$ cat src/rtl/seg7_pkg.sv
// Shared definitions for the 8-digit 7-segment scan driver: FSM state type,
// all-off constants and the hex-to-segment lookup (segments {a..g}, active low).
package seg7_pkg;

   typedef enum logic [1:0] {
      S_OFF   = 2'd0,
      S_GUARD = 2'd1,
      S_SHOW  = 2'd2
   } seg7_state_t;

   localparam logic [6:0] SEG_OFF = 7'h7F;
   localparam logic [7:0] AN_OFF  = 8'hFF;

   function automatic logic [6:0] seg7_hex2seg(input logic [3:0] nib);
      logic [6:0] seg;
      case (nib)
         4'h0:    seg = 7'b0000001;
         4'h1:    seg = 7'b1001111;
         4'h2:    seg = 7'b0010010;
         4'h3:    seg = 7'b0000110;
         4'h4:    seg = 7'b1001100;
         4'h5:    seg = 7'b0100100;
         4'h6:    seg = 7'b0100000;
         4'h7:    seg = 7'b0001111;
         4'h8:    seg = 7'b0000000;
         4'h9:    seg = 7'b0000100;
         4'hA:    seg = 7'b0001000;
         4'hB:    seg = 7'b1100000;
         4'hC:    seg = 7'b0110001;
         4'hD:    seg = 7'b1000010;
         4'hE:    seg = 7'b0110000;
         default: seg = 7'b0111000;
      endcase
      return seg;
   endfunction

endpackage

$ cat src/rtl/seg7_tick_gen.sv
// Loadable down-counter timing one FSM slot. Loading N makes `done` assert
// during the (N+1)-th cycle after the load edge.
module seg7_tick_gen #(
   parameter int unsigned WIDTH = 2
) (
   input  logic             clk,
   input  logic             Rst,
   input  logic             load,
   input  logic [WIDTH-1:0] load_val,
   output logic             done
);

   logic [WIDTH-1:0] count_q;

   // Count down to zero and park there until the next load.
   always_ff @(posedge clk) begin
      if (Rst) begin
         count_q <= '0;
      end else if (load) begin
         count_q <= load_val;
      end else if (count_q != '0) begin
         count_q <= count_q - WIDTH'(1);
      end
   end

   assign done = (count_q == '0);

endmodule

$ cat src/rtl/seg7_scan_driver.sv
// Time-multiplexed driver for an 8-digit common-anode 7-segment display.
// The display word is snapshotted once per frame; an all-off guard slot precedes
// each digit. Outputs are registered from next-state values (no input->output paths).
// Optional feature: define SEG7_LZ_BLANK_EN for leading-zero suppression.
module seg7_scan_driver
   import seg7_pkg::*;
#(
   parameter int unsigned TICKS_PER_DIGIT = 100000,
   parameter int unsigned GUARD_CYCLES    = 16
) (
   input  logic        clk,
   input  logic        Rst,
   input  logic [31:0] value,
   input  logic        hold,
   input  logic        blank,
   output logic [7:0]  an,
   output logic [6:0]  sev_out,
   output logic        frame_done
);

   localparam int unsigned MaxTg  = (TICKS_PER_DIGIT > GUARD_CYCLES) ? TICKS_PER_DIGIT
                                                                      : GUARD_CYCLES;
   localparam int unsigned MaxDur = (MaxTg > 2) ? MaxTg : 2;
   localparam int unsigned CntW   = $clog2(MaxDur);

   localparam logic [CntW-1:0] ShowLoad  = CntW'(TICKS_PER_DIGIT - 1);
   localparam logic [CntW-1:0] GuardLoad = CntW'((GUARD_CYCLES > 0) ? GUARD_CYCLES - 1 : 0);
   // Slot that starts every digit: guard if configured, else straight to show.
   localparam seg7_state_t SlotStart = (GUARD_CYCLES == 0) ? S_SHOW : S_GUARD;

   seg7_state_t     state_q, state_d;
   logic [2:0]      digit_q, digit_d;
   logic [31:0]     snap_q, snap_d;
   logic [7:0]      an_q, an_d;
   logic [6:0]      sev_q, sev_d;
   logic            frame_done_q, frame_done_d;
   logic            tick_done, tick_load;
   logic [CntW-1:0] tick_val;
   logic            lit;

`ifdef SEG7_LZ_BLANK_EN
   // Index of the highest nonzero nibble; 0 for an all-zero word.
   function automatic logic [2:0] lead_idx(input logic [31:0] w);
      logic [2:0] h;
      h = '0;
      for (int k = 1; k < 8; k++) begin
         if (w[4*k +: 4] != 4'h0) h = 3'(k);
      end
      return h;
   endfunction
`endif

   seg7_tick_gen #(
      .WIDTH (CntW)
   ) u_tick (
      .clk      (clk),
      .Rst      (Rst),
      .load     (tick_load),
      .load_val (tick_val),
      .done     (tick_done)
   );

   // State register.
   always_ff @(posedge clk) begin
      if (Rst) state_q <= S_OFF;
      else     state_q <= state_d;
   end

   // Next-state, digit sequencing and frame snapshot.
   always_comb begin
      state_d      = state_q;
      digit_d      = digit_q;
      snap_d       = snap_q;
      frame_done_d = 1'b0;
      if (blank) begin
         state_d = S_OFF;
         digit_d = '0;
      end else begin
         unique case (state_q)
            S_OFF: begin
               state_d = SlotStart;
               digit_d = '0;
               snap_d  = value;
            end
            S_GUARD: begin
               if (tick_done) state_d = S_SHOW;
            end
            S_SHOW: begin
               if (tick_done) begin
                  state_d = SlotStart;
                  if (digit_q == 3'd7) begin
                     digit_d      = '0;
                     frame_done_d = 1'b1;
                     if (!hold) snap_d = value;
                  end else begin
                     digit_d = digit_q + 3'd1;
                  end
               end
            end
            default: state_d = S_OFF;
         endcase
      end
   end

   // Slot timer reload on every state change and at each slot end (covers show->show).
   always_comb begin
      tick_load = (state_d != state_q) || tick_done;
      unique case (state_d)
         S_GUARD: tick_val = GuardLoad;
         S_SHOW:  tick_val = ShowLoad;
         default: tick_val = '0;
      endcase
   end

   // Output decode from next-state values so the registered outputs track the state.
   always_comb begin
      an_d  = AN_OFF;
      sev_d = SEG_OFF;
      lit   = 1'b1;
`ifdef SEG7_LZ_BLANK_EN
      lit   = (digit_d <= lead_idx(snap_d));
`endif
      unique case (state_d)
         S_GUARD: begin
            // Pre-drive segments for the upcoming digit while anodes are off.
            if (lit) sev_d = seg7_hex2seg(snap_d[{digit_d, 2'b00} +: 4]);
         end
         S_SHOW: begin
            if (lit) begin
               an_d  = ~(8'b1 << digit_d);
               sev_d = seg7_hex2seg(snap_d[{digit_d, 2'b00} +: 4]);
            end
         end
         default: ;
      endcase
   end

   // Datapath and output registers.
   always_ff @(posedge clk) begin
      if (Rst) begin
         digit_q      <= '0;
         snap_q       <= value;
         an_q         <= AN_OFF;
         sev_q        <= SEG_OFF;
         frame_done_q <= 1'b0;
      end else begin
         digit_q      <= digit_d;
         snap_q       <= snap_d;
         an_q         <= an_d;
         sev_q        <= sev_d;
         frame_done_q <= frame_done_d;
      end
   end

   assign an         = an_q;
   assign sev_out    = sev_q;
   assign frame_done = frame_done_q;

endmodule

$ cat config.mk
export PLATFORM = ihp-sg13g2
export DESIGN_NAME = seg7_scan_driver
export DESIGN_NICKNAME = d
export VERILOG_FILES = /design/src/rtl/seg7_pkg.sv /design/src/rtl/seg7_tick_gen.sv /design/src/rtl/seg7_scan_driver.sv
export SDC_FILE = /design/constraint.sdc
export NUM_CORES = 1
export LEC_CHECK = 0
export BUFFER_PORTS_ARGS = -buffer_cell sg13g2_buf_2
export CORE_ASPECT_RATIO = 0.9
export CORE_UTILIZATION = 30
export DETAILED_ROUTE_END_ITERATION = 6
export PLACE_DENSITY = 0.5
export SLEW_MARGIN = 15
export SYNTH_ARGS = -nofsm -noshare
export SYNTH_HDL_FRONTEND = slang
export SYNTH_SLANG_ARGS = --single-unit
$ cat constraint.sdc
create_clock -name clk -period 3.9 [get_ports clk]
set_clock_uncertainty 0.2 [all_clocks]
set_input_delay 0.585 -clock clk [delete_from_list [all_inputs] [get_ports clk]]
set_output_delay 0.585 -clock clk [all_outputs]
set_load 0.01 [all_outputs]
$ cat ihp-sg13g2_excerpts/config.mk
# Excerpt of ihp-sg13g2/config.mk
# A value set with ?= is a default, which the design's own settings replace.
export DONT_USE_CELLS += \
sg13g2_lgcp_1 \
sg13g2_sighold \
sg13g2_slgcp_1 \
sg13g2_dfrbp_2
export IO_PLACER_V ?= Metal2
export IO_PLACER_H ?= Metal3
export MIN_ROUTING_LAYER    ?= Metal2
export MAX_ROUTING_LAYER    ?= Metal5
$ cat ihp-sg13g2_excerpts/tech.lef
# Excerpt of ihp-sg13g2/lef/sg13g2_tech.lef
LAYER Metal1
  TYPE ROUTING ;
  DIRECTION HORIZONTAL ;
  PITCH 0.42 ;
  WIDTH 0.16 ;
END Metal1
LAYER Metal2
  TYPE ROUTING ;
  DIRECTION VERTICAL ;
  PITCH 0.48 ;
  WIDTH 0.20 ;
END Metal2
LAYER Metal3
  TYPE ROUTING ;
  DIRECTION HORIZONTAL ;
  PITCH 0.42 ;
  WIDTH 0.20 ;
END Metal3
LAYER Metal4
  TYPE ROUTING ;
  DIRECTION VERTICAL ;
  PITCH 0.48 ;
  WIDTH 0.20 ;
END Metal4
LAYER Metal5
  TYPE ROUTING ;
  DIRECTION HORIZONTAL ;
  PITCH 0.42 ;
  WIDTH 0.20 ;
END Metal5
# Excerpt of ihp-sg13g2/lef/sg13g2_stdcell.lef
SITE CoreSite
  CLASS CORE ;
  SIZE 0.48 BY 3.78 ;
END CoreSite
$ cat ihp-sg13g2_excerpts/setRC.tcl
# Excerpt of ihp-sg13g2/setRC.tcl
# kohm/um and pF/um, for estimates until the routed wires are extracted.
set_layer_rc -layer Metal2 -resistance 2.53519E-03 -capacitance 1.69121E-04
set_layer_rc -layer Metal3 -resistance 1.54329E-03 -capacitance 1.82832E-04
set_layer_rc -layer Metal4 -resistance 6.31424E-04 -capacitance 1.66454E-04
set_layer_rc -layer Metal5 -resistance 6.84051E-04 -capacitance 8.57431E-05
set_wire_rc -signal -resistance 2.07259E-03 -capacitance 1.73072E-04
set_wire_rc -clock -resistance 2.48603E-03 -capacitance 1.44812E-04
$ cat ihp-sg13g2_excerpts/cells.lib
/* Excerpt of the cell library that the flow read, with its values unchanged. Cells: for some kinds
   of gate, the type with the most total area after synthesis (run 1). Some cells of the worst setup
   path after layout (run 1) are included. Delay tables are given for some arcs of that path. Other
   cells, attributes and tables are omitted. */
/* ihp-sg13g2/lib/sg13g2_stdcell_typ_1p20V_25C.lib */
library (sg13g2_stdcell_typ_1p20V_25C) {
  delay_model : table_lookup;
  capacitive_load_unit (1,pf);
  leakage_power_unit : "1pW";
  time_unit : "1ns";
  voltage_unit : "1V";
  input_threshold_pct_fall : 50;
  input_threshold_pct_rise : 50;
  nom_temperature : 25;
  nom_voltage : 1.2;
  output_threshold_pct_fall : 50;
  output_threshold_pct_rise : 50;
  slew_lower_threshold_pct_fall : 20;
  slew_lower_threshold_pct_rise : 20;
  slew_upper_threshold_pct_fall : 80;
  slew_upper_threshold_pct_rise : 80;
  operating_conditions (sg13g2_stdcell_typ_1p20V_25C) {
    process : 1;
    temperature : 25;
    voltage : 1.2;
  }
  lu_table_template (TIMING_DELAY_7x7ds1) {
    variable_1 : input_net_transition;
    variable_2 : total_output_net_capacitance;
  }
  cell (sg13g2_buf_2) {
    area : 9.072;
    pin (X) {
      direction : "output";
      function : "A";
      timing () {
        related_pin : "A";
        timing_sense : positive_unate;
        timing_type : combinational;
        cell_rise (TIMING_DELAY_7x7ds1) {
          index_1 ("0.0186, 0.0966, 0.174, 0.3294, 0.6408, 1.263, 2.5074");
          index_2 ("0.001, 0.0468, 0.078, 0.1296, 0.216, 0.36, 0.6");
          values ( \
            "0.0560683, 0.126202, 0.169967, 0.241918, 0.362315, 0.562233, 0.895548", \
            "0.0935084, 0.164723, 0.20844, 0.280341, 0.400506, 0.601202, 0.934418", \
            "0.117733, 0.190429, 0.234213, 0.306203, 0.42641, 0.626761, 0.960431", \
            "0.152792, 0.229717, 0.272788, 0.344359, 0.46425, 0.664215, 0.997503", \
            "0.200937, 0.287749, 0.330368, 0.401223, 0.520785, 0.719891, 1.05289", \
            "0.26609, 0.368462, 0.411913, 0.48229, 0.601108, 0.800279, 1.13212", \
            "0.354724, 0.48041, 0.528316, 0.600564, 0.719995, 0.917843, 1.24889" \
          );
        }
      }
    }
    pin (A) {
      direction : "input";
      capacitance : 0.00261926;
      rise_capacitance : 0.002663;
      fall_capacitance : 0.00257552;
    }
  }
  cell (sg13g2_dfrbpq_1) {
    area : 48.9888;
    cell_leakage_power : 510.516;
    pin (Q) {
      direction : "output";
      function : "IQ";
    }
    pin (CLK) {
      direction : "input";
      capacitance : 0.00276968;
      rise_capacitance : 0.00296935;
      fall_capacitance : 0.00253673;
    }
    pin (D) {
      direction : "input";
      capacitance : 0.00141962;
      rise_capacitance : 0.00140953;
      fall_capacitance : 0.00142972;
    }
    pin (RESET_B) {
      direction : "input";
      capacitance : 0.00508666;
      rise_capacitance : 0.00509659;
      fall_capacitance : 0.00507838;
    }
    ff (IQ,IQN) {
      clear : "RESET_B'";
      clocked_on : "CLK";
      next_state : "D";
    }
  }
  cell (sg13g2_mux2_1) {
    area : 18.144;
    cell_leakage_power : 246.339;
    pin (X) {
      direction : "output";
      function : "(!S*A0)+(S*A1)";
    }
    pin (A0) {
      direction : "input";
      capacitance : 0.00278055;
      rise_capacitance : 0.00282301;
      fall_capacitance : 0.00273808;
    }
    pin (A1) {
      direction : "input";
      capacitance : 0.00288461;
      rise_capacitance : 0.0029269;
      fall_capacitance : 0.00284232;
    }
    pin (S) {
      direction : "input";
      capacitance : 0.00505031;
      rise_capacitance : 0.00509659;
      fall_capacitance : 0.00500403;
    }
  }
  cell (sg13g2_mux4_1) {
    area : 38.1024;
    pin (X) {
      direction : "output";
      function : "(A0*(!S0*!S1))+(A1*(S0*!S1))+(A2*(!S0*S1))+(A3*(S0*S1))";
      timing () {
        related_pin : "A2";
        timing_sense : positive_unate;
        timing_type : combinational;
        cell_rise (TIMING_DELAY_7x7ds1) {
          index_1 ("0.0186, 0.0966, 0.174, 0.3294, 0.6408, 1.263, 2.5074");
          index_2 ("0.001, 0.0234, 0.039, 0.0648, 0.108, 0.18, 0.3");
          values ( \
            "0.14247, 0.223085, 0.268214, 0.34065, 0.460595, 0.660482, 0.993435", \
            "0.176387, 0.257096, 0.302233, 0.37469, 0.494987, 0.694853, 1.02824", \
            "0.204682, 0.286403, 0.331643, 0.404145, 0.524551, 0.724454, 1.05874", \
            "0.24978, 0.334543, 0.379768, 0.452569, 0.572892, 0.772975, 1.10576", \
            "0.31958, 0.409472, 0.45534, 0.528425, 0.648849, 0.848941, 1.18167", \
            "0.419297, 0.519794, 0.567535, 0.641153, 0.761743, 0.961408, 1.29447", \
            "0.552939, 0.674155, 0.726165, 0.802324, 0.92407, 1.12453, 1.45701" \
          );
        }
      }
    }
    pin (A0) {
      direction : "input";
      capacitance : 0.0027824;
      rise_capacitance : 0.00282588;
      fall_capacitance : 0.00273892;
    }
    pin (A1) {
      direction : "input";
      capacitance : 0.00275974;
      rise_capacitance : 0.00280055;
      fall_capacitance : 0.00271894;
    }
    pin (A2) {
      direction : "input";
      capacitance : 0.00278105;
      rise_capacitance : 0.0028228;
      fall_capacitance : 0.0027393;
    }
    pin (A3) {
      direction : "input";
      capacitance : 0.00284281;
      rise_capacitance : 0.00288339;
      fall_capacitance : 0.00280222;
    }
    pin (S0) {
      direction : "input";
      capacitance : 0.00824878;
      rise_capacitance : 0.00983066;
      fall_capacitance : 0.0066669;
    }
    pin (S1) {
      direction : "input";
      capacitance : 0.00501805;
      rise_capacitance : 0.0050733;
      fall_capacitance : 0.0049628;
    }
  }
  cell (sg13g2_nor2_1) {
    area : 7.2576;
    cell_leakage_power : 82.9235;
    pin (Y) {
      direction : "output";
      function : "!(A+B)";
    }
    pin (A) {
      direction : "input";
      capacitance : 0.00304068;
      rise_capacitance : 0.00301218;
      fall_capacitance : 0.00306918;
    }
    pin (B) {
      direction : "input";
      capacitance : 0.00291906;
      rise_capacitance : 0.00299277;
      fall_capacitance : 0.00284534;
    }
  }
  cell (sg13g2_o21ai_1) {
    area : 9.072;
    cell_leakage_power : 126.64;
    pin (Y) {
      direction : "output";
      function : "!((A1+A2)*B1)";
    }
    pin (A1) {
      direction : "input";
      capacitance : 0.00337155;
      rise_capacitance : 0.00346418;
      fall_capacitance : 0.00327892;
    }
    pin (A2) {
      direction : "input";
      capacitance : 0.0033406;
      rise_capacitance : 0.00352754;
      fall_capacitance : 0.00315366;
    }
    pin (B1) {
      direction : "input";
      capacitance : 0.00320963;
      rise_capacitance : 0.00329962;
      fall_capacitance : 0.00311964;
    }
  }
}
# == The excerpt's cells in the synthesized netlist (run 1) ==
# synth_cell_usage
lib_cell,n,area_um2
dfrbpq_1,70,3429.2
mux2_1,43,780.2
o21ai_1,37,335.7
mux4_1,5,190.5
nor2_1,26,188.7
buf_2,2,18.1
other types (32),187,1937.5
total,370,6879.9

# == Worst setup path after layout (run 1), arc by arc ==
# Loads are pin plus wire capacitance. Wire resistance can move a delay away from a plain table lookup.
# layout_path_start
kind,reg-to-reg
launch_clock_arrival_ns,0.2954
# layout_path_arcs
lib_cell,arc,edges,wire_delay_in_ns,input_slew_ns,output_load_pF,cell_delay_ns,out_arrival_ns
dfrbpq_1,CLK->Q,rise->fall,0.0000,0.0265,0.0317,0.2309,0.5263
nor4_2,C->Y,fall->rise,0.0006,0.1026,0.0203,0.2331,0.7600
and4_1,A->X,rise->rise,0.0005,0.2246,0.0124,0.2237,0.9842
a21oi_2,A1->Y,rise->fall,0.0002,0.0763,0.0218,0.1056,1.0900
nor2_1,B->Y,fall->rise,0.0003,0.0859,0.0690,0.4600,1.5503
buf_2,A->X,rise->rise,0.0012,0.5715,0.0407,0.2631,1.8145
mux2_1,S->X,rise->fall,0.0005,0.1040,0.0057,0.1878,2.0028
a221oi_1,B1->Y,fall->rise,0.0001,0.0416,0.0049,0.1387,2.1416
o21ai_1,A1->Y,rise->fall,0.0000,0.1481,0.0125,0.1418,2.2834
buf_1,A->X,fall->fall,0.0002,0.1006,0.0344,0.1678,2.4514
nor2_1,A->Y,fall->rise,0.0002,0.1122,0.0114,0.1340,2.5856
mux4_1,A2->X,rise->rise,0.0002,0.1425,0.0029,0.2002,2.7859
or2_1,B->X,rise->rise,0.0000,0.0369,0.0026,0.0650,2.8509
# layout_capture
arrival_time_ns,2.8509
required_ns,3.8801
setup_slack_ns,1.0292

==> run metrics, run 1 <==
Critical Path Fanout Max=8; CTS buffer count=17; fin cells=516; Slew HR=77.21%; min-delay worst type=flop to flop; total negative slack=0 ps; status=complete, but fails checks; Worst EP required=3880 ps; CP Launch Point=u_tick.count_q[0]; DRT Pass-1 Iters=4; Final Hold Viols=0; FILL cells=1415; via/cell ratio=5.897; share of cells above drive strength 1=15.31%; commonest cells after routing, fill and taps aside=dfrbpq_1, tiehi, buf_2; drt wl/cell=25.83 um; clock-pin transition on the worst setup and hold timing paths=30 ps; Max VDD drop=0.004401 V; Placer Congestion=0.4988; clock tree buffer depth=2; DP HPWL=10.40 mm; H-tree Lvls=4; 1st-iter DRT viols=154; CP most frequent cell=nor2_1; # port buffers=51; Overflow after GRT=0; clk sink count=70; Reg-to-Reg End=sev_out[3]; Setup crit start kind=flop; leakage power=902.9 nW; syn_area_per_cell=18.60 um^2; largest net degree at the start of global routing=17; DRC errors left=0; MaxCap Viol Count=0; Worst-Margin Slew=571.5 ps; hold depth=2; crit path DAT=2850 ps; Placed Cells incl. Taps=489; clk root buf=buf_8; post-CTS sizing=0; DIE HEIGHT=178.7 um; CTS tree=done; Ports=52; starting density of the core=30.87%; post-layout min period=2871 ps; max frequency=348.3 MHz; worst skew pair latency=300 ps; initial antenna violation count=0; crit share post-route=73.61%; register area share after synthesis=49.84%; Core ar.=22290 um^2; Core Rows=37; Final setup viols=0; Max Slew Vio Count=0; cts hold-fix bufs=0; final core occ=38.34%; Tapcell Cnt=0; Crit path largest cell delay=460 ps; register area=3429 um^2; RSZ-0062 raised after global routing=false; violated checks=fanout limit; Syn Inst Count=370; reg2reg start=u_tick.count_q[0]; die area=34770 um^2; FF+latch count, synth=70; CP cell instances=nor4_2 > and4_1 > a21oi_2 > nor2_1 > buf_2 > mux2_1 > a221oi_1 > o21ai_1 > buf_1 > nor2_1 > mux4_1 > or2_1; via count=3043; area of the multi-input gates=3162 um^2; placed cell areas=7742 um^2; vias in the first global route=3196; Cell Area, Synth=6880 um^2; Setup crit end kind=flop; slowest CP cell=nor2_1; first-pass GRT wire length=21.00 mm; Synth cell types=38; Area growth, synth to finish=24.21%; Final #Nets=544; Hold EP=snap_q[5]; Post-Route WL=13.33 mm; Reg2Reg Depth=12; final instance area=8546 um^2; post-route ant nets=0; final antenna diode count=0; Power Density=307.8 nW/um^2; max-fanout violation count=1; flop-to-flop setup slack=1030 ps; Die X=194.6 um; gr usage total=5.489%; Yosys warning total=1; CP Class=flop to flop; Most used DFF post-synth=dfrbpq_1; min-delay src=snap_q[5]; Setup Buffers After CTS=0
[worst max-delay path by stage]
stage / end / slack (ps) / cells after the start
2_1_floorplan: sev_out[3] / 1500 / 12
3_3_place_gp: sev_out[3] / 950 / 11
3_5_place_dp: sev_out[3] / 840 / 13
4_1_cts: sev_out[3] / 990 / 12
5_1_grt: sev_out[3] / 720 / 12
6_report: sev_out[3] / 1030 / 12
[worst max-delay path: cells and delay by family (launching register included)]
kind	cells	cell delay, ps
AND/OR/NAND/NOR	5	1110
AO/OA/AOI/OAI	3	390
multiplexers	2	390
flip-flops	1	230
buffers and inverters	2	430
[cells in the mapped netlist, types with 5 or more instances]
cell | count | area share, %
a21o_1 | 8 | 1.5
a21oi_1 | 20 | 2.6
a221oi_1 | 7 | 1.5
a22oi_1 | 7 | 1.1
and2_1 | 9 | 1.2
buf_1 | 13 | 1.4
dfrbpq_1 | 70 | 50
inv_1 | 6 | 0.47
mux2_1 | 43 | 11
mux4_1 | 5 | 2.8
nand2_1 | 24 | 2.5
nand2b_1 | 13 | 1.7
nand3_1 | 17 | 2.2
nand4_1 | 5 | 0.79
nor2_1 | 26 | 2.7
nor2b_1 | 8 | 1.1
nor3_1 | 6 | 0.79
o21ai_1 | 37 | 4.9
or2_1 | 6 | 0.79
xnor2_1 | 7 | 1.5
[power breakdown]
part	internal, W	total, W	switching (W)
Sequential	0.00111	0.00118	0.0000656
Combinational	0.000251	0.000577	0.000326
Clock	0.000621	0.000878	0.000257
Total	0.00198	0.00263	0.000649
[kinds of logic (layout without fill, tap and decap cells)]
logic type	count (synthesis)	in the layout	synth area share [%]
compound gates	80	80	11.78
xor+xnor	11	11	2.321
buf+inv	27	104	4.088
flops	70	70	49.84
mux	48	48	14.11
other cells	1	70	0.1055
simple gates	133	133	17.75
[through the flow]
| stage | hold slack (ps) | power [W] | setup slack [ps] |
|---|---|---|---|
| floorplan | 62.62 | 0.001626 | 1503 |
| global placement | 76.59 | 0.001751 | 954.8 |
| detailed placement | 81.19 | 0.001757 | 843.0 |
| CTS | 89.70 | 0.002653 | 993.1 |
| global route | 108.2 | 0.002763 | 723.2 |
| finish | 89.14 | 0.002630 | 1029 |
[metal layers]
| layer | global-route usage [%] | wire (um) | share of wire [%] |
|---|---|---|---|
| Metal5 | 0 | 2 | 0.015 |
| Metal4 | 0 | 247 | 1.9 |
| Metal3 | 9.343 | 6555 | 49 |
| Metal2 | 13.06 | 6523 | 49 |
[cell type report]
cell class | count | area share [%]
sequential | 70 | 40.13
multi-input combinational | 272 | 37.01
clock buffer | 17 | 8.769
timing repair buffer | 71 | 7.134
tie | 70 | 5.945
clock inverter | 10 | 0.6369
inverter | 6 | 0.3822
[state kept, by name, indices dropped and copies added, names as in the netlist]
signal,cells
an,8
digit_q,3
frame_done,1
sev_out,7
snap_q,32
state_q,2
u_tick.count_q,17
(Power assumes the default switching activity.)
==> run 2: changes to the inputs <==
Settings changed: ABC_AREA set to 1.
Clock period 3.9 ns to 2.8 ns, I/O delays scaled along.
==> run 2 against run 1 <==
The flow still finishes with violations (fanout limit). Combinational power grew 21%. Flip-flop and latch count unchanged. Synthesized cell count up 62%. Utilization grew 0.19 points. Sequential power is 36% higher. Area after synthesis up 14%. Global-route usage up 0.73 points. Non-clock buffer count rose by 42. Power grew 34%. Design area increased by 16%. Clock power up 40%. Critical path type unchanged. Largest cell class is now multi-input gates.
==> run metrics, run 2 <==
status=complete, but fails checks; violated checks=fanout limit; CP cell instances=nor2_2 > nand3_1 > nor3_2 > nand3_1 > nor3_2 > buf_8 > nand2_1 > nand2_1 > nand3_1 > buf_4 > nor2_2 > buf_1 > nand2_1 > nand3_1 > nor2b_1 > nor2_2 > inv_1 > nand2_2 > nand3_1 > nand2_1; Worst-Margin Slew=245.9 ps (-325.5 ps); Die X=205.7 um (+5.7%); min-delay worst type=input pin to flop; Crit path largest cell delay=190 ps (-270 ps); Area contributors post-synth=dfrbpq_1, nand2_1, nor2_1, o21ai_1, nand3_1; Core ar.=25760 um^2 (+16%); Yosys top cell by area=dfrbpq_1; # port buffers=51 (unchanged); Most flops, register=snap_q; most frequent cells after synthesis=nand2_1, dfrbpq_1, nor2_1, inv_1, o21ai_1; share of cells above drive strength 1=13.57% (-1.7 points); leakage power=1035 nW (+15%); Synth top area share=43.60% (-6.2 points); Core Rows=40 (+8.1%); Max VDD drop=0.01332 V (+200%); max-fanout violation count=1 (unchanged); commonest non-fill, non-tap cell in the layout=nand2_1; clk sink count=70 (unchanged); Placer Congestion=0.4610 (-7.6%); Slew HR=90.19% (+13 points); cts hold-fix bufs=0 (unchanged); DRC errors left=0 (unchanged); CP bufs+invs=4 (+2); via/cell ratio=5.513 (-6.5%); first-pass GRT wire length=27.56 mm (+31%); Final #Nets=809 (+49%); Setup crit start kind=flop; clk root buf=buf_8; Post-Route WL=17.38 mm (+30%); final instance area=9927 um^2 (+16%); commonest cells after routing, fill and taps aside=nand2_1, dfrbpq_1, tiehi; largest net degree at the start of global routing=17 (unchanged); Cell Area, Synth=7867 um^2 (+14%); Yosys warning total=1 (unchanged); Worst EP required=2780 ps (-1100 ps); max frequency=388.5 MHz (+12%); Synth cell types=28 (-26%); Setup crit end kind=flop; DRT Pass-1 Iters=4 (unchanged); Critical Path Fanout Max=7 (-1); worst skew pair latency=300 ps (about the same); Overflow after GRT=0 (unchanged); register area share after synthesis=43.60% (-6.2 points); MaxCap Viol Count=0 (unchanged); crit share post-route=91.92% (+18 points); total power=0.003531 W (+34%); FF+latch count, synth=70 (unchanged); Min Hold Slack=105.6 ps (+16.42 ps); 1st-iter DRT viols=231 (+50%); Max Slew Vio Count=0 (unchanged); starting density of the core=30.54% (-0.33 points); Final Hold Viols=0 (unchanged); syn_area_per_cell=13.09 um^2 (-30%); clock tree buffer depth=2 (unchanged); die area=38800 um^2 (+12%); Syn Inst Count=601 (+62%); initial antenna violation count=0 (unchanged); H-tree Lvls=4 (unchanged); CTS buffer count=17 (unchanged); Power Density=355.7 nW/um^2 (+16%); Most used DFF post-synth=dfrbpq_1; post-CTS sizing=0 (unchanged); CTS tree=done; final antenna diode count=0 (unchanged); gr usage total=6.218% (+0.73 points); max reg flops=32 (unchanged); DP HPWL=13.75 mm (+32%); CP Class=flop to flop; CP most frequent cell=nand3_1; DIE HEIGHT=188.6 um (+5.6%); via count=4306 (+42%); vias in the first global route=4306 (+35%); post-route ant nets=0 (unchanged); Final setup viols=0 (unchanged); crit path DAT=2550 ps (-300 ps); Area growth, synth to finish=26.18%; CP top delay family=simple AND/OR/NAND/NOR gates; drt wl/cell=22.25 um (-14%); placed cell areas=9041 um^2 (+17%); Tapcell Cnt=0 (unchanged); slowest CP cell=dfrbpq_1; post-layout min period=2574 ps (-297.0 ps); most numerous cell in the Yosys netlist=nand2_1; clock-pin transition on the worst setup and hold timing paths=30 ps (about the same); Ports=52 (unchanged)
[run 2: worst register-to-register path, stage delays in order, from the launching register on]
cell and delay, ps:
dfrbpq_1 190, nor2_2 110, nand3_1 160, nor3_2 160, nand3_1 150, nor3_2 150
buf_8 110, nand2_1 50, nand2_1 50, nand3_1 80, buf_4 110, nor2_2 130
buf_1 190, nand2_1 70, nand3_1 60, nor2b_1 60, nor2_2 130, inv_1 90
nand2_2 50, nand3_1 100, nand2_1 60
[run 2: metrics by stage]
step | setup WS (ps) | utilization (%) | instances | TNS (ps)
after floorplan | 494.9 | - | 670 | 0
after global placement | 143.1 | 35.09 | 747 | 0
after detailed placement | 91.79 | 35.09 | 747 | 0
after CTS | 49.38 | 38.21 | 774 | 0
after global routing | -9.464 | 38.53 | 781 | -26.60
final | 226.1 | 38.53 | 781 | 0
[run 2: cells by family (layout without fill, tap and decap cells)]
logic type / Yosys count / count (layout) / share of synthesized area [%]
flops: 70 / 70 / 43.60
mux: 5 / 5 / 1.153
xor+xnor: 5 / 5 / 0.9227
buf+inv: 79 / 190 / 6.620
compound gates: 106 / 106 / 13.06
simple gates: 335 / 335 / 34.55
other cells: 1 / 70 / 0.09227
[run 2: final timing paths]
path / from / end / slack, ps / depth (start not counted)
max reg2reg: u_tick.count_q[0] / sev_out[6] / 230 / 20
min: blank / frame_done / 110 / 2
min reg2reg: u_tick.count_q[14] / u_tick.count_q[14] / 110 / 2
max: u_tick.count_q[0] / sev_out[6] / 230 / 20
[run 2: per-layer routing]
layer | part of all wire, % | routed length (um) | track usage [%] | vias to the layer above
Metal1 | - | - | - | 2282
Metal5 | 0.16 | 28 | 0 | -
Metal3 | 45 | 7902 | 10.20 | 117
Metal2 | 51 | 8788 | 15.12 | 1904
Metal4 | 3.8 | 661 | 0.01131 | 3
[run 2: cell type report]
class | count | area, um^2
clock inverter | 10 | 54.43
sequential | 70 | 3429
fill | 1673 | 15840
timing repair buffer | 113 | 1003
multi-input combinational | 451 | 3910
inverter | 50 | 272.2
tie | 70 | 508.0
clock buffer | 17 | 749.3
[run 2: where the power goes]
part	switching (W)	internal, W
clock	0.000367	0.000865
sequential	0.0000585	0.00154
combinational	0.000419	0.000282
total	0.000845	0.00268
[run 2: what timing repair did]
| action | CTS | global route |
|---|---|---|
| endpoints found under the hold margin | 0 | 0 |
| setup endpoints to repair | 0 | 7 |
| setup buffers | 0 | 7 |
==> run 3: changes to the inputs <==
Settings changed: ABC_AREA 1 to unset.
==> run 3 against run 2 <==
Clock power hardly changed. Global-route usage shrank 0.71 points. Flip-flop and latch count is the same. Count of clock-buffer cells in the layout did not move. Non-clock buffer count fell by 35. Highest routed layer unchanged. The run still ends with fanout limit unresolved. Critical endpoint is now sev_out[3]. Cell count is 33% lower. Power is 4.3% higher. Critical path depth down 8. Utilization up 0.083 points.
==> run metrics, run 3 (same netlist as run 1, synthesis figures left out) <==
status=complete, but fails checks; violated checks=fanout limit; Setup Buffers After CTS=0 (unchanged); largest net degree at the start of global routing=17 (unchanged); Setup crit end kind=flop; first-pass GRT wire length=21.19 mm (-23%); DRT Pass-1 Iters=4 (unchanged); CTS buffer count=17 (unchanged); area of the multi-input gates=3162 um^2 (-19%); Placer Congestion=0.4979 (+8.0%); Metal4 WL=141 um (-79%); Max Slew Vio Count=0 (unchanged); share of cells above drive strength 1=15.49% (+1.9 points); Ports=52 (unchanged); CP Launch Point=u_tick.count_q[0]; Power Density=428.1 nW/um^2 (+20%); slowest CP cell=nor4_2; post-layout min period=2531 ps (-43.05 ps); final antenna diode count=0 (unchanged); Post-Route WL=13.36 mm (-23%); max reg flops=32 (unchanged); crit share post-route=90.39% (-1.5 points); post-route ant nets=0 (unchanged); reg2reg start=u_tick.count_q[0]; vias in the first global route=3306 (-23%); CP cell instances=nor4_2 > and4_1 > a21oi_2 > nor2_1 > buf_4 > buf_2 > mux2_1 > a221oi_1 > o21ai_1 > and2_2 > mux4_1 > or2_1; DIE HEIGHT=178.7 um (-5.3%); starting density of the core=30.87% (+0.33 points); flop-to-flop setup slack=270 ps (+40 ps); Core Rows=37 (-7.5%); 1st-iter DRT viols=90 (-61%); WL Metal2=6.702 mm (-24%); DP HPWL=10.37 mm (-25%); worst skew pair latency=300 ps (about the same); Crit path largest cell delay=250 ps (+60 ps); total negative slack=0 ps (unchanged); Reg-to-Reg End=sev_out[3]; H-tree Lvls=4 (unchanged); cts hold-fix bufs=0 (unchanged); gr usage total=5.512% (-0.71 points); Area growth, synth to finish=25.08%; Final #Nets=551 (-32%); clk root buf=buf_8; Die X=194.6 um (-5.4%); Overflow after GRT=0 (unchanged); Critical Path Fanout Max=8 (+1); Worst-Margin Slew=363.9 ps (+117.9 ps); Tapcell Cnt=0 (unchanged); Core ar.=22290 um^2 (-13%); RSZ-0062 raised after global routing=false; post-CTS sizing=0 (unchanged); Slew HR=85.49% (-4.7 points); Final Hold Viols=0 (unchanged); Max VDD drop=0.004319 V (-68%); leakage power=903.2 nW (-13%); critical path endpoint=sev_out[3]; MaxCap Viol Count=0 (unchanged); CP Class=flop to flop; Final setup viols=0 (unchanged); die area=34770 um^2 (-10%); clk sink count=70 (unchanged); initial antenna violation count=0 (unchanged); Setup crit start kind=flop; Metal3 routed WL=6.495 mm (-18%); clock tree buffer depth=2 (unchanged); commonest cells after routing, fill and taps aside=dfrbpq_1, tiehi, buf_2; register area=3429 um^2 (unchanged); crit path DAT=2510 ps (-40 ps); via count=3004 (-30%); drt wl/cell=25.54 um (+15%); max frequency=395.1 MHz (+1.7%); Place WS=228.4 ps (+136.6 ps); DRC errors left=0 (unchanged); min-delay worst type=flop to flop; CTS tree=done; via/cell ratio=5.744 (+4.2%); max-fanout violation count=1 (unchanged); setup ws final=269.2 ps (+43.05 ps); Worst EP required=2780 ps (about the same); Reg2Reg Depth=12 (-40%); clock-pin transition on the worst setup and hold timing paths=30 ps (about the same); # port buffers=51 (unchanged); Most flops, register=snap_q; FILL cells=1399 (-16%)
==> run 3: cell count changes in the layout (fill, tap and decap cells not counted), sizes merged, moves of 15 or more <==
cell and change:
inv -44, nand3 -25, nand2b -16, nand2 -135, a22oi -25, nor2b -15, mux2 +38, buf -35
nor2 -44
==> run 3: how the worst min path moves through the flow <==
stage / startpoint / end / slack, ps / cells after the start
floorplan: snap_q[5] / snap_q[5] / 60 / 2
global placement: snap_q[5] / snap_q[5] / 90 / 2
detailed placement: snap_q[5] / snap_q[5] / 90 / 2
CTS: Rst / digit_q[2] / 90 / 2
global route: Rst / digit_q[2] / 80 / 2
finish: snap_q[5] / snap_q[5] / 90 / 2
==> run 3: per-layer routing <==
| layer | track usage (%) | vias to the layer above | share of wire [%] |
|---|---|---|---|
| Metal3 | 9.548 | 38 | 49 |
| Metal1 | - | 1612 | - |
| Metal2 | 12.89 | 1352 | 50 |
| Metal4 | 0 | 2 | 1.1 |
| Metal5 | 0 | - | 0.13 |
==> run 3: where the power goes <==
part / total, W / internal (W) / switching, W
registers: 0.00164 / 0.00155 / 0.0000941
clock network: 0.00123 / 0.000865 / 0.000365
logic: 0.000814 / 0.000365 / 0.000449
total: 0.00368 / 0.00277 / 0.000908
==> run 3: cell type report <==
cell class	count	share of cell area [%]
flip-flops and latches	70	39.85
multi-input cells	272	36.75
clock buffers	17	8.708
repair buffers	78	7.780
tie cells	70	5.903
clock inverters	10	0.6325
inverters	6	0.3795
==> run 3: critical path: cells and delay by family (launching register included) <==
family	cells	cell delay, ps
AOI/OAI and AO/OA	3	480
buffers and inverters	2	310
DFF	1	230
muxes	2	380
and+or+nand+nor	5	820
==> run 3: metrics by stage <==
| stage | cells | power, W | instance area, um^2 | hold WS [ps] | util, % |
|---|---|---|---|---|---|
| final | 523 | 0.003684 | 8606 | 90.24 | 38.61 |
| after detailed placement | 496 | 0.002459 | 7802 | 89.49 | 35.00 |
| after global routing | 523 | 0.003879 | 8606 | 78.43 | 38.61 |
| after floorplan | 439 | 0.002265 | 7381 | 62.62 | - |
| after CTS | 523 | 0.003714 | 8606 | 89.59 | 38.61 |
| after global placement | 496 | 0.002463 | 7802 | 90.96 | 35.00 |
